--- config.mk ---
export PLATFORM = asap7
export DESIGN_NAME = issue_stall_ctrl_flat
export DESIGN_NICKNAME = d
export VERILOG_FILES = /design/src/rtl/issue_stall_ctrl_pkg.sv /design/src/rtl/issue_stall_ctrl_if.sv /design/src/rtl/issue_stall_ctrl_instr_decode.sv /design/src/rtl/issue_stall_ctrl.sv /design/src/flat_wrapper.sv
export SDC_FILE = /design/constraint.sdc
export NUM_CORES = 1
export LEC_CHECK = 0
export ABC_AREA = 0
export BUFFER_PORTS_ARGS = -buffer_cell BUFx4_ASAP7_75t_R
export CORE_MARGIN = 1.5
export CORE_UTILIZATION = 55
export CORNER = BC
export CTS_CLUSTER_DIAMETER = 8
export DETAILED_ROUTE_END_ITERATION = 10
export PLACE_DENSITY = 0.81
export SYNTH_ARGS = -nofsm -noshare
export SYNTH_HDL_FRONTEND = slang
export SYNTH_SLANG_ARGS = --single-unit
--- constraint.sdc ---
# times in ps, capacitances in fF
create_clock -name clk -period 310 [get_ports clk]
set_input_delay 0 -clock clk [delete_from_list [all_inputs] [get_ports clk]]
set_output_delay 0 -clock clk [all_outputs]
set_load 5 [all_outputs]
--- src/rtl/issue_stall_ctrl_pkg.sv ---
// Shared types and constants for the issue/stall controller:
// opcodes, FSM states, decoded-instruction and scoreboard entry formats.
package hdu_pkg;

    localparam int NUM_INSTR = 8;
    localparam int HAZ_WIN   = 2;
    localparam int CNT_W     = 8;
    localparam int IDX_W     = $clog2(NUM_INSTR);
    localparam int DRAIN_W   = (HAZ_WIN > 1) ? $clog2(HAZ_WIN) : 1;

    localparam logic [1:0] OPC_NOP = 2'b00;
    localparam logic [1:0] OPC_MEM = 2'b01;
    localparam logic [1:0] OPC_SWP = 2'b10;
    localparam logic [1:0] OPC_ALU = 2'b11;

    typedef enum logic [2:0] {
        IDLE,
        LOAD,
        RUN,
        DRAIN,
        DONE
    } state_e;

    typedef struct packed {
        logic [2:0] rs;
        logic [2:0] rd;
        logic       writes;
        logic       reads_rd;
    } decoded_t;

    typedef struct packed {
        logic       valid;
        logic [2:0] rd;
    } sb_entry_t;

endpackage

--- src/rtl/issue_stall_ctrl_if.sv ---
// Load and issue handshake bundle between the instruction source,
// the stall controller and the pipeline fetch stage.
interface issue_stall_ctrl_if;
    import hdu_pkg::*;

    logic             start;
    logic             in_valid;
    logic [7:0]       in_byte;
    logic             in_ready;
    logic             pipe_ready;
    logic             issue_valid;
    logic [7:0]       issue_instr;
    logic [IDX_W-1:0] issue_idx;
    logic             stall;
    logic             busy;
    logic             done;
    logic [CNT_W-1:0] stall_count;

    modport master (
        output start, in_valid, in_byte, pipe_ready,
        input  in_ready, issue_valid, issue_instr, issue_idx,
               stall, busy, done, stall_count
    );

    modport slave (
        input  start, in_valid, in_byte, pipe_ready,
        output in_ready, issue_valid, issue_instr, issue_idx,
               stall, busy, done, stall_count
    );

endinterface

--- src/rtl/issue_stall_ctrl_instr_decode.sv ---
// Combinational field decode of one 8-bit instruction into source,
// destination and read/write flags.
module instr_decode
    import hdu_pkg::*;
(
    input  logic [7:0] instr,
    output decoded_t   dec
);

    // SWP stores its fields swapped relative to every other opcode
    always_comb begin
        dec          = '0;
        dec.rd       = instr[5:3];
        dec.rs       = instr[2:0];
        dec.writes   = 1'b1;
        dec.reads_rd = 1'b0;
        unique case (instr[7:6])
            OPC_NOP: dec.writes = 1'b0;
            OPC_MEM: dec.reads_rd = 1'b1;
            OPC_SWP: begin
                dec.rs = instr[5:3];
                dec.rd = instr[2:0];
            end
            OPC_ALU: dec.writes = 1'b1;
        endcase
    end

endmodule

--- src/rtl/issue_stall_ctrl.sv ---
// Loads an 8-instruction program byte-serially, then issues it in order,
// inserting bubbles while a RAW hazard against the in-flight window exists.
module issue_stall_ctrl
    import hdu_pkg::*;
(
    input  logic               clk,
    input  logic               rst,
    issue_stall_ctrl_if.slave  bus
);

    state_e              state, state_next;
    logic [7:0]          instr_buf [NUM_INSTR];
    logic [IDX_W-1:0]    pc;
    logic [IDX_W-1:0]    load_cnt;
    logic [DRAIN_W-1:0]  drain_cnt;
    sb_entry_t           sb [HAZ_WIN];
    sb_entry_t           sb_in;
    logic                sb_shift;
    decoded_t            cur_dec;
    logic                hazard;

    logic                issue_valid_q;
    logic [7:0]          issue_instr_q;
    logic [IDX_W-1:0]    issue_idx_q;
    logic                stall_q;
    logic                done_q;
    logic [CNT_W-1:0]    stall_count_q;

    instr_decode u_decode (
        .instr (instr_buf[pc]),
        .dec   (cur_dec)
    );

    always_comb begin
        hazard = 1'b0;
        for (int i = 0; i < HAZ_WIN; i++) begin
            if (sb[i].valid &&
                ((sb[i].rd == cur_dec.rs) ||
                 (cur_dec.reads_rd && (sb[i].rd == cur_dec.rd)))) begin
                hazard = 1'b1;
            end
        end
    end

    always_comb begin
        state_next = state;
        sb_shift   = 1'b0;
        sb_in      = '0;
        unique case (state)
            IDLE: if (bus.start) state_next = LOAD;
            LOAD: if (bus.in_valid && (load_cnt == IDX_W'(NUM_INSTR - 1))) state_next = RUN;
            RUN: if (bus.pipe_ready) begin
                sb_shift = 1'b1;
                if (!hazard) begin
                    sb_in = '{valid: cur_dec.writes, rd: cur_dec.rd};
                    if (pc == IDX_W'(NUM_INSTR - 1)) state_next = DRAIN;
                end
            end
            DRAIN: if (bus.pipe_ready) begin
                sb_shift = 1'b1;
                if (drain_cnt == DRAIN_W'(HAZ_WIN - 1)) state_next = DONE;
            end
            DONE: state_next = IDLE;
        endcase
    end

    // Program storage is deliberately left out of reset
    always_ff @(posedge clk) begin
        if (state == LOAD && bus.in_valid) begin
            instr_buf[load_cnt] <= bus.in_byte;
        end
    end

    always_ff @(posedge clk) begin
        if (rst) begin
            for (int i = 0; i < HAZ_WIN; i++) sb[i] <= '0;
        end else if (sb_shift) begin
            for (int i = HAZ_WIN - 1; i > 0; i--) sb[i] <= sb[i-1];
            sb[0] <= sb_in;
        end
    end

    always_ff @(posedge clk) begin
        if (rst) begin
            state         <= IDLE;
            pc            <= '0;
            load_cnt      <= '0;
            drain_cnt     <= '0;
            issue_valid_q <= 1'b0;
            issue_instr_q <= '0;
            issue_idx_q   <= '0;
            stall_q       <= 1'b0;
            done_q        <= 1'b0;
            stall_count_q <= '0;
        end else begin
            state  <= state_next;
            done_q <= (state == DONE);
            unique case (state)
                IDLE: if (bus.start) begin
                    pc            <= '0;
                    load_cnt      <= '0;
                    drain_cnt     <= '0;
                    stall_count_q <= '0;
                end
                LOAD: if (bus.in_valid) load_cnt <= load_cnt + IDX_W'(1);
                RUN: if (bus.pipe_ready) begin
                    if (hazard) begin
                        issue_valid_q <= 1'b0;
                        stall_q       <= 1'b1;
                        if (stall_count_q != {CNT_W{1'b1}}) begin
                            stall_count_q <= stall_count_q + CNT_W'(1);
                        end
                    end else begin
                        issue_valid_q <= 1'b1;
                        stall_q       <= 1'b0;
                        issue_instr_q <= instr_buf[pc];
                        issue_idx_q   <= pc;
                        pc            <= pc + IDX_W'(1);
                    end
                end
                DRAIN: if (bus.pipe_ready) begin
                    issue_valid_q <= 1'b0;
                    stall_q       <= 1'b0;
                    drain_cnt     <= drain_cnt + DRAIN_W'(1);
                end
                DONE: ;
            endcase
        end
    end

    assign bus.in_ready    = (state == LOAD);
    assign bus.busy        = (state != IDLE);
    assign bus.issue_valid = issue_valid_q;
    assign bus.issue_instr = issue_instr_q;
    assign bus.issue_idx   = issue_idx_q;
    assign bus.stall       = stall_q;
    assign bus.done        = done_q;
    assign bus.stall_count = stall_count_q;

endmodule

--- src/flat_wrapper.sv ---
// flat-port wrapper written by rule: the top's interface ports become plain ports
module issue_stall_ctrl_flat import hdu_pkg::*;
  (clk, rst, bus_start, bus_in_valid, bus_in_byte, bus_pipe_ready, bus_in_ready, bus_issue_valid, bus_issue_instr, bus_issue_idx, bus_stall, bus_busy, bus_done, bus_stall_count);
  issue_stall_ctrl_if bus_i ();
  input  logic clk;
  input  logic rst;
  input wire logic [$bits(bus_i.start)-1:0] bus_start;
  input wire logic [$bits(bus_i.in_valid)-1:0] bus_in_valid;
  input wire logic [$bits(bus_i.in_byte)-1:0] bus_in_byte;
  input wire logic [$bits(bus_i.pipe_ready)-1:0] bus_pipe_ready;
  output wire logic [$bits(bus_i.in_ready)-1:0] bus_in_ready;
  output wire logic [$bits(bus_i.issue_valid)-1:0] bus_issue_valid;
  output wire logic [$bits(bus_i.issue_instr)-1:0] bus_issue_instr;
  output wire logic [$bits(bus_i.issue_idx)-1:0] bus_issue_idx;
  output wire logic [$bits(bus_i.stall)-1:0] bus_stall;
  output wire logic [$bits(bus_i.busy)-1:0] bus_busy;
  output wire logic [$bits(bus_i.done)-1:0] bus_done;
  output wire logic [$bits(bus_i.stall_count)-1:0] bus_stall_count;
  assign bus_i.start = bus_start;
  assign bus_i.in_valid = bus_in_valid;
  assign bus_i.in_byte = bus_in_byte;
  assign bus_i.pipe_ready = bus_pipe_ready;
  assign bus_in_ready = bus_i.in_ready;
  assign bus_issue_valid = bus_i.issue_valid;
  assign bus_issue_instr = bus_i.issue_instr;
  assign bus_issue_idx = bus_i.issue_idx;
  assign bus_stall = bus_i.stall;
  assign bus_busy = bus_i.busy;
  assign bus_done = bus_i.done;
  assign bus_stall_count = bus_i.stall_count;
  issue_stall_ctrl u_core (.clk(clk), .rst(rst), .bus(bus_i));
endmodule
* Word-level counts from Yosys, hierarchy flattened
Memory sizes are Yosys's and may differ from the RTL's. A register that Yosys moved wholly into a read port is not among the register bits. Index checks and enable logic that the tools add are counted.
Word-level totals: memories 2, input bits 13, output and inout bits 24, logic and storage cells 115, register bits 32, memory bits (writable) 72
Cells by class: reduce and logical (&&, ||, !) cells 23, equality and inequality tests 23, bitwise operators 3, add/sub/neg operators 4, muxes and demuxes 50
Memory list:
- u_core.instr_buf | depth 8, width 8, read ports 1, clocked after Yosys merged registers in 1, write ports 1, line issue_stall_ctrl.sv:12 | logic [7:0] instr_buf [NUM_INSTR];
- u_core.sb | depth 2, width 4, read ports 2, clocked after Yosys merged registers in 0, write ports 2, line issue_stall_ctrl.sv:16 | sb_entry_t sb [HAZ_WIN];
Operators by type and width (count):
- $mux 3 | 13
- $mux 8 | 4
- $mux 1 | 20
- $mux 4 | 5
- $pmux 8 s2 | 1
- $pmux 3 s5 | 1
- $eq 3x3->1 | 4
- $pmux 3 s2 | 2
- $reduce_and 3->1 | 4
- $ne 2x1->1 const B | 5
- $ne 2x2->1 const B | 5
- $eq 3x3->1 const B | 3
- $add 8x1->8 const B | 1
- $ne 8x8->1 const B | 1
- $reduce_bool 2->1 | 4
- $reduce_and 7->1 | 1
- $add 3x1->3 const B | 2
- $eq 3x2->1 const B | 2
- $logic_and 1x1->1 | 6
- $mux 6 | 1
- $pmux 1 s2 | 3
- $reduce_and 5->1 | 1
- $reduce_and 4->1 | 1
- $eq 3x1->1 const B | 1
- other kinds (10) | 12

* Depth between registers and ports, before layout
Gate-level depths: netlist of the first run.
word-level depth 13, depth in mapped cells 13, mapped depth without buffers 10

* Cells and area by module
From an unflattened synthesis of the first run, not the netlist that was laid out.
Second synthesis, totals: cell total of the unflattened synthesis 656, area total of the unflattened synthesis 83.850 um^2
By module, submodules not included:
- issue_stall_ctrl | times used 1, seq. area each 31.201 um^2, cells an instance 639, area an instance 82.144 um^2
- instr_decode | times used 1, seq. area each 0.000 um^2, cells an instance 17, area an instance 1.706 um^2

* Worst setup path before layout of the first run
No wires, ideal clock.
kind reg-to-reg, start reg with a tool-made name, end reg u_core.issue_instr_q[0], in the netlist u_core.bus.issue_instr[0], read port of u_core.instr_buf, arrival 300.9 ps, required time 294.9 ps, path slack -6.0 ps, library setup time 15.1 ps, path buffers 3, period minus slack after synthesis 316.0 ps, stages on the path, launching flop included 14, cells stage by stage DFFHQNx1 BUFx6f NAND2x1 OA211x2 OR3x1 AOI211x1 BUFx6f OR4x1 AND3x1 AO211x2 AO21x2 BUFx4f AND4x1 OA21x2
RTL lines:
- end, declared | line issue_stall_ctrl.sv:23 | logic [7:0] issue_instr_q;

==> out/results.ini, run 1 <==
[clocking]
h-tree-depth = 3
clock_path_buffers = 2
clkLatencyLatePin_ps = 52
cts_tree = built
cts.sinks = 107
cts_buffers = 9
root_buffer = BUFx4
path_clk_slew_ps = 26

[timing]
finalWorstSetupSlack_ps = -8.92
setup_viol = 28
worst_pin_slew_ps = 157
grt_setup_unrepaired = true
max_freq_mhz = 3140
period_minus_slack_ps = 319
min_period_over_period_pct = 103
slew_viol_final = 0
fin_skew_ps = 4.35
hold_violations = 0
fin_hold_ws_ps = 4.38
slew_headroom_pct = 51.1

[logic_synthesis]
synth_top_area_share_pct = 35.8
synth_area_leaders = DFFHQNx1, AO21x1, NOR2x1
syn_inst = 701
syn_avg_cell_area_um2 = 0.124
synth_most_common_cell = DFFHQNx1
synth_seq_cells = 107
synthTopCellsByCount = DFFHQNx1, AO21x1, NOR2x1, INVx1, NAND2x1
synth_nets = 714
yosysWarnings = 1
ys_types = 36
yosysSeqAreaShare_pct = 35.8
synthFlopType = DFFHQNx1
synthArstFlopShare_pct = 0
yosys.area.top_type = DFFHQNx1
mappedNetlistArea_um2 = 87.2

[power_and_ir_drop]
vdd_drop_max_v = 0.00539
leakage_uw = 0.0707
power.density_nw_per_um2 = 20700

[finish]
drive_gt1_share_pct = 35.2
fillers = 770
area_growth_pct = 17.3
regArea_um2 = 31.2
multi_input_area_um2 = 49.2
fin_cells = 898
diodes = 0
fin_util_pct = 65.8
fin_nets = 814

[floorplanning]
die-width_um = 15.6
die_height_um = 15.6
die-area_um2 = 243
initial_utilization_pct = 56.0
core_um2 = 156
io_pins = 37
fp-row-count = 46

[worst_setup_path]
worst-r2r-setup-slack_ps = -9
cp_max_fo = 8
reg2reg_depth = 14
critPathKind = reg -> reg
cp-endpoint = u_core.bus.issue_instr[6]
r2r-end = u_core.bus.issue_instr[6]
worst_setup_path_start_kind = flop
crit_required_ps = 353
critPathArrivalTime_ps = 362
crit_path_end_kind = flop

[grt]
grt_overflow = 0
grt_pass1_wl_mm = 2.81
groute.usage.overall_pct = 8.62
grt_max_degree = 33
first_global_vias = 6083

[drt]
drtIter0Drc = 147
wl_m3_um = 886
finalWirelength_mm = 1.76
drc_errors = 0
antenna_left = 0
wl_m4_um = 157
vias = 6583
wl_per_cell_um = 1.96
firstDrtPassIters = 5
wl_m2_um = 667
routed_via_density = 7.33

[placed_design]
dp_hpwl_mm = 1.25
dp.cells = 827
place_congestion = 0.577
portBuffers = 36

[hold_path]
hold_start = bus_start
worstHoldPathType = in -> reg

[status]
violations = setup timing
status = complete, but fails checks

[job]
drv_cap = 0

-- placed cells by master, fill, tap and decap left out, drive strengths merged --
cell type  count
INV           65
OR3           32
OR4           17
AO33           2
OR5            3
AOI221         1
OAI22          4
AO221          3
AO31           2
AND2          29
AND3          20
NOR3           7
AO32           9
AO21          94
AND4          17
OAI21         11
OR2           14
CKINVDC        4
OA31           6
OA211         29
NAND2         49
AO211          8
AND5           5
AOI21         11
NOR2          76
BUF          150
AOI211         5
OA21          26
DFFHQN       107
-- worst max-delay path: stages, from the launching register on --
cell	delay [ps]
DFFHQNx1	49
BUFx6f	22
INVx4	8
BUFx6f	14
NAND2x1	6
AO33x2	30
AO221x1	29
BUFx3	19
NAND2x2	8
AO21x1	18
AO211x2	25
AO21x2	22
BUFx6f	17
AND4x1	21
OA21x2	16
-- sequential cells by signal (all words and copies together), names as in the netlist, named ones only --
signal,count
u_core.instr_buf,64
u_core.bus.issue_instr,8
u_core.bus.stall_count,8
u_core.sb,8
u_core.bus.issue_idx,3
u_core.load_cnt,3
u_core.pc,3
u_core.state,3
u_core.bus.done,1
u_core.bus.issue_valid,1
u_core.bus.stall,1
u_core.drain_cnt,1
-- stage by stage --
stage | setup TNS [ps] | instance area [um^2] | setup slack [ps] | total power [uW]
after floorplan | -14.4 | 87.3 | -2.31 | 1500
after global placement | -83.2 | 94.1 | -10.1 | 1660
after detailed placement | -154 | 94.1 | -13.0 | 1670
after CTS | -93.9 | 101 | -6.91 | 2080
after global routing | -359 | 102 | -15.7 | 2180
final | -148 | 102 | -8.92 | 2120
-- report_power, final --
part	switching (uW)	leakage, uW	total [uW]	internal (uW)
Clock	201	0.00206	376	175
Combinational	490	0.0532	1030	543
Sequential	67.0	0.0155	711	644
-- logic make-up after synthesis --
| logic type | synth area share [%] |
|---|---|
| flops | 35.8 |
| simple gates | 28.6 |
| compound gates | 27.2 |
| buf+inv | 8.43 |
-- final cells by class --
type	instances	area share [%]
flip-flops and latches	107	30.5
repair buffers	138	12.8
clock buffers	12	1.82
well taps	92	2.62
multi-input cells	480	48.1
inverters	65	2.85
clock inverters	4	1.31
-- routing by layer --
metal  track usage (%)  vias to the layer above  share of wire [%]
M7                   0                        -                  0
M6                   0                        0                  0
M5                2.44                        0                2.6
M4                1.84                       36                8.9
M3                18.3                      392                 50
M2                19.1                     3515                 38
M1                   -                     2640                  -
-- timing repair --
item / 4_1_cts / 5_1_grt
hold endpoints to repair: 83 / 0
hold buffers: 42 / 0
resized for setup: 10 / 9
pin swaps: 9 / 14
setup buffers: 4 / 4
setup endpoints to repair: 26 / 31
cloned: 4 / 1
-- worst min-delay path by stage --
stage	end	slack (ps)	depth (start not counted)
floorplan	u_core.instr_buf[0][0]	4	1
global placement	u_core.bus.stall	24	2
detailed placement	u_core.bus.stall	25	2
CTS	u_core.bus.stall	3	5
global route	u_core.bus.stall	3	5
finish	u_core.bus.stall_count[7]	4	5
(Power assumes the default switching activity.)
==> inputs of run 2 (changes only) <==
- MAX_ROUTING_LAYER: not set -> M5
==> run 2 against run 1 <==
Net effect: the run still ends with setup timing unresolved; final cell count grew 0.56%; worst setup slack worse by 11 ps; die area stayed put; sequential cell count did not move; largest power group unchanged.
==> out/results.ini, run 2 (synthesis results as in run 1) <==
[status]
violations = setup timing
status = complete, but fails checks

[clocking]
cts_buffers = 9  ; unchanged
root_buffer = BUFx4
clock_path_buffers = 2  ; unchanged
cts_tree = built
clkLatencyLatePin_ps = 53  ; about the same
cts.sinks = 107  ; unchanged
path_clk_slew_ps = 27  ; about the same
h-tree-depth = 3  ; unchanged

[drt]
routed_via_density = 7.35  ; +0.31%
antenna_left = 0  ; unchanged
finalWirelength_mm = 1.80  ; +2.3%
wl_per_cell_um = 1.99  ; +1.7%
drc_errors = 0  ; unchanged
drtIter0Drc = 219  ; +49%
firstDrtPassIters = 4  ; -1
vias = 6640  ; +0.87%

[floorplanning]
die-area_um2 = 243  ; unchanged
die_height_um = 15.6  ; unchanged
io_pins = 37  ; unchanged
core_um2 = 156  ; unchanged
die-width_um = 15.6  ; unchanged
initial_utilization_pct = 56.0  ; unchanged
fp-row-count = 46  ; unchanged

[timing]
slew_viol_final = 0  ; unchanged
slew_headroom_pct = 50.3  ; -0.74 points
finalWorstSetupSlack_ps = -19.9  ; -11.0 ps
max_freq_mhz = 3030  ; -3.3%
fin_hold_ws_ps = 4.13  ; -0.245 ps
min_period_over_period_pct = 106  ; +3.5 points
worst_pin_slew_ps = 159  ; +2.37 ps
period_minus_slack_ps = 330  ; +11.0 ps
fin_skew_ps = 5.25  ; +0.900 ps
hold_violations = 0  ; unchanged
grt_setup_unrepaired = true
setup_viol = 32  ; +14%

[finish]
regMostFlops = u_core.instr_buf
layout_commonest_cell = DFFHQNx1
layout_common_cells = DFFHQNx1, AO21x1, NOR2x1, INVx1
area_growth_pct = 16.3
fin_nets = 819  ; +0.61%
largest_reg_flops = 64  ; unchanged
multi_input_area_um2 = 49.0  ; -0.36%
diodes = 0  ; unchanged
regArea_um2 = 31.2  ; about the same
drive_gt1_share_pct = 35.3  ; about the same
fillers = 740  ; -3.9%
finalInstanceArea_um2 = 101  ; -0.91%
fin_cells = 903  ; +0.56%
fin_util_pct = 65.2  ; -0.60 points

[worst_setup_path]
crit_path_end_kind = flop
critPathKind = reg -> reg
reg2reg_depth = 14  ; unchanged
r2r-end = u_core.bus.stall
cp_max_fo = 8  ; unchanged
crit_required_ps = 354  ; about the same
worst-r2r-setup-slack_ps = -20  ; -11 ps
critPathArrivalTime_ps = 373  ; +11 ps
worst_setup_path_start_kind = flop

[grt]
grt_max_degree = 33  ; unchanged
grt_overflow = 0  ; unchanged
globalRoute.busiestLayer = M3
grt.m2_usage_pct = 19.1  ; +0.030 points
first_global_vias = 6105  ; +0.36%
grt_pass1_wl_mm = 2.86  ; +1.7%
grt_util_m4_pct = 2.10  ; +0.26 points
groute.usage.overall_pct = 11.5  ; +2.8 points
grtUsagem3_pct = 19.3  ; +1.0 points

[power_and_ir_drop]
power.density_nw_per_um2 = 20200  ; -2.5%
leakage_uw = 0.0704  ; -0.45%
vdd_drop_max_v = 0.00483  ; -10%

[placed_design]
postPlaceCellArea_um2 = 94.6  ; +0.46%
place_ws_ps = -17.0  ; -3.99 ps
portBuffers = 36  ; unchanged
place_congestion = 0.628  ; +8.7%
dp.cells = 832  ; +0.60%
dp_hpwl_mm = 1.26  ; +0.61%

[hold_path]
hold_start = bus_pipe_ready
min_to = u_core.bus.stall
hold_path_depth = 5  ; unchanged
worstHoldPathType = in -> reg

[job]
drv_cap = 0  ; unchanged

## run 2: metrics by stage
step	power [uW]	TNS (ps)
after floorplan	1500	-14.4
after global placement	1670	-167
after detailed placement	1680	-274
after CTS	2000	-287
after global routing	2110	-647
final	2050	-441
## run 2: where the power goes
part / internal [uW] / switching, uW
Sequential: 645 / 67.1
Clock: 101 / 208
Combinational: 542 / 487
## run 2: worst max path at each step
stage | slack, ps | to | cells past startpoint | startpoint
6_report | -20 | u_core.bus.stall | 14 | flop
2_1_floorplan | -2 | u_core.bus.stall_count[1] | 13 | flop
5_1_grt | -26 | u_core.state[0] | 14 | flop
4_1_cts | -16 | u_core.bus.issue_instr[3] | 13 | flop
3_3_place_gp | -12 | u_core.bus.issue_instr[3] | 13 | flop
3_5_place_dp | -17 | u_core.bus.issue_instr[3] | 13 | flop
## run 2: final cells by class
cell class	count	area share (%)
Multi-Input combinational cell	480	48.4
Sequential cell	107	30.8
Timing Repair Buffer	143	13.3
Inverter	65	2.86
Tap cell	92	2.65
Clock buffer	10	1.02
Clock inverter	6	0.949
## run 2: critical path, cell delays in order (launching register included)
cell	delay, ps
DFFHQNx2	53
BUFx6f	19
NAND2x1	6
OA211x2	26
OR3x1	24
BUFx3	15
AO211x2	25
AND2x4	22
BUFx6f	14
OAI21x1	9
AND4x1	28
OA211x2	25
BUFx3	15
OR2x2	14
AO32x1	18
## run 2: routing by layer
layer  vias to the layer above  routed length, um
M7                           -                  0
M6                           0                  0
M5                           0                 29
M4                          34                160
M3                         374                945
M2                        3582                662
M1                        2650                  -
## run 2: repair_timing
action	CTS	global route
pin swaps	3	19
cloned	1	4
setup buffers	1	7
setup endpoints to repair	31	32
gates resized for setup	6	10
hold buffers	42	0
endpoints found under the hold margin	83	0
==> inputs of run 3 (changes only) <==
- PLACE_DENSITY: 0.81 -> 0.78
- clock period: 310 -> 341 ps (I/O delays scaled with it)
==> run 3 against run 2 <==
Net effect: first-iteration DRC count decreased by 28%; the run now ends clean; critical path depth shrank 2; sequential share of layout area grew 1.9 points; worst setup slack gained 29 ps; final cell count decreased by 5.9%; clock-buffer cell count stayed put; clock power shrank 9.1%; global-route usage decreased by 0.60 points; critical endpoint is now u_core.bus.issue_instr[6]; non-clock buffer count shrank 51; largest power group unchanged; power is 16% lower.
==> out/results.ini, run 3 (synthesis results as in run 1) <==
[status]
status = completed

[clocking]
cts_buffers = 9  ; unchanged
clock_path_buffers = 2  ; unchanged
post_cts.repair.setup_buffers = 0  ; -1
path_clk_slew_ps = 25  ; -2 ps
clkLatencyLatePin_ps = 53  ; about the same
cts_tree = built
root_buffer = BUFx4
h-tree-depth = 3  ; unchanged
cts.sinks = 107  ; unchanged

[worst_setup_path]
r2r-end = u_core.bus.issue_instr[6]
reg2reg_depth = 12  ; -2
critPathKind = reg -> reg
crit_required_ps = 383  ; +30 ps
cp_max_fo = 14  ; +6
worst_setup_path_start_kind = flop
critPathArrivalTime_ps = 374  ; about the same
worst-r2r-setup-slack_ps = 9  ; +29 ps
crit_path_end_kind = flop

[grt]
grt_overflow = 0  ; unchanged
grt_max_degree = 33  ; unchanged
first_global_vias = 5774  ; -5.4%
grt_pass1_wl_mm = 2.72  ; -4.9%
groute.usage.overall_pct = 10.9  ; -0.60 points

[timing]
max_freq_mhz = 3010  ; -0.57%
setup_viol = 0  ; -100%
fin_hold_ws_ps = 2.21  ; -1.92 ps
fin_skew_ps = 5.27  ; +0.0244 ps
finalWorstSetupSlack_ps = 9.20  ; +29.1 ps
hold_violations = 0  ; unchanged
period_minus_slack_ps = 332  ; +1.90 ps
min_period_over_period_pct = 97.3  ; -9.1 points
worst_pin_slew_ps = 160  ; +0.773 ps
slew_headroom_pct = 50.1  ; -0.24 points
tns_ps = 0  ; +441 ps
slew_viol_final = 0  ; unchanged
grt_setup_unrepaired = false

[floorplanning]
die-area_um2 = 243  ; unchanged
core_um2 = 156  ; unchanged
io_pins = 37  ; unchanged
die_height_um = 15.6  ; unchanged
die-width_um = 15.6  ; unchanged
fp-row-count = 46  ; unchanged
initial_utilization_pct = 56.0  ; unchanged

[finish]
multi_input_area_um2 = 48.7  ; -0.77%
largest_reg_flops = 64  ; unchanged
layout_common_cells = DFFHQNx1, AO21x1, NOR2x1, INVx1, NAND2x1
layout_commonest_cell = DFFHQNx1
diodes = 0  ; unchanged
regMostFlops = u_core.instr_buf
fin_nets = 766  ; -6.5%
fillers = 761  ; +2.8%
area_growth_pct = 9.60
drive_gt1_share_pct = 30.6  ; -4.7 points
regArea_um2 = 31.2  ; about the same

[placed_design]
place_congestion = 0.604  ; -3.7%
portBuffers = 36  ; unchanged
place_ws_ps = 1.17  ; +18.1 ps
dp_hpwl_mm = 1.20  ; -4.8%

[power_and_ir_drop]
power.density_nw_per_um2 = 18100  ; -11%
vdd_drop_max_v = 0.00467  ; -3.2%
total_power_uw = 1730  ; -16%
leakage_uw = 0.0625  ; -11%

[drt]
routed_via_density = 7.51  ; +2.1%
wl_m2_um = 677  ; +2.3%
vias = 6383  ; -3.9%
drtIter0Drc = 157  ; -28%
antenna_left = 0  ; unchanged
wl_m4_um = 136  ; -15%
wl_per_cell_um = 1.99  ; +0.21%
drc_errors = 0  ; unchanged
firstDrtPassIters = 4  ; unchanged
wl_m3_um = 850  ; -10%
finalWirelength_mm = 1.70  ; -5.7%

[hold_path]
hold_start = bus_start
min_to = u_core.drain_cnt
worstHoldPathType = in -> reg
hold_path_depth = 5  ; unchanged

[job]
drv_cap = 0  ; unchanged

==> run 3: changes by cell type in the layout (fill, tap and decap cells not counted), sizes merged <==
cell	before	now
BUF	153	102
OA21	26	24
==> run 3: worst max path at each step <==
stage	end	slack, ps	cells past startpoint	startpoint
after global routing	u_core.bus.issue_instr[0]	0.8	12	flop
final	u_core.bus.issue_instr[6]	9	12	flop
after detailed placement	u_core.bus.stall_count[1]	1	11	flop
after global placement	u_core.bus.stall_count[1]	7	10	flop
after CTS	u_core.bus.stall_count[1]	3	11	flop
after floorplan	u_core.bus.issue_instr[0]	25	13	flop
==> run 3: what timing repair did <==
| item | in CTS | in global routing |
|---|---|---|
| hold endpoints to repair | 82 | 0 |
| endpoints found under the setup margin | 0 | 11 |
| hold buffers | 42 | 0 |
| resized for setup | 0 | 3 |
==> run 3: metrics by stage <==
step	cell area, um^2	util (%)	std cells
2_1_floorplan	87.2	-	701
3_3_place_gp	90.4	58.1	792
3_5_place_dp	90.4	58.1	792
4_1_cts	95.5	61.4	850
5_1_grt	95.6	61.4	850
6_report	95.6	61.4	850
==> run 3: worst max-delay path, cell delays in order, from the launching register on <==
cell      delay, ps
DFFHQNx2         51
INVx2            20
OA211x2          34
OR3x1            28
AOI211x1         12
BUFx3            24
OR4x1            16
AND3x1           24
AO211x2          25
AO21x2           22
BUFx3            21
AND4x1           23
OA21x2           16
==> run 3: layout make-up <==
| cell class | instances | share of cell area, % |
|---|---|---|
| inverter | 65 | 3.02 |
| sequential | 107 | 32.7 |
| clock buffer | 10 | 1.21 |
| tap | 92 | 2.81 |
| multi-input combinational | 478 | 50.9 |
| timing repair buffer | 92 | 8.45 |
| clock inverter | 6 | 0.915 |
==> run 3: routing by layer <==
| metal | track usage (%) | part of all wire [%] |
|---|---|---|
| M5 | 2.04 | 1.8 |
| M3 | 17.3 | 50 |
| M4 | 1.72 | 8.0 |
| M6 | - | 0 |
| M2 | 19.3 | 40 |
| M7 | - | 0 |
==> run 3: power breakdown <==
group / internal [uW] / total, uW / switching [uW]
registers: 586 / 646 / 59.6
clock network: 100 / 281 / 181
logic: 389 / 798 / 409
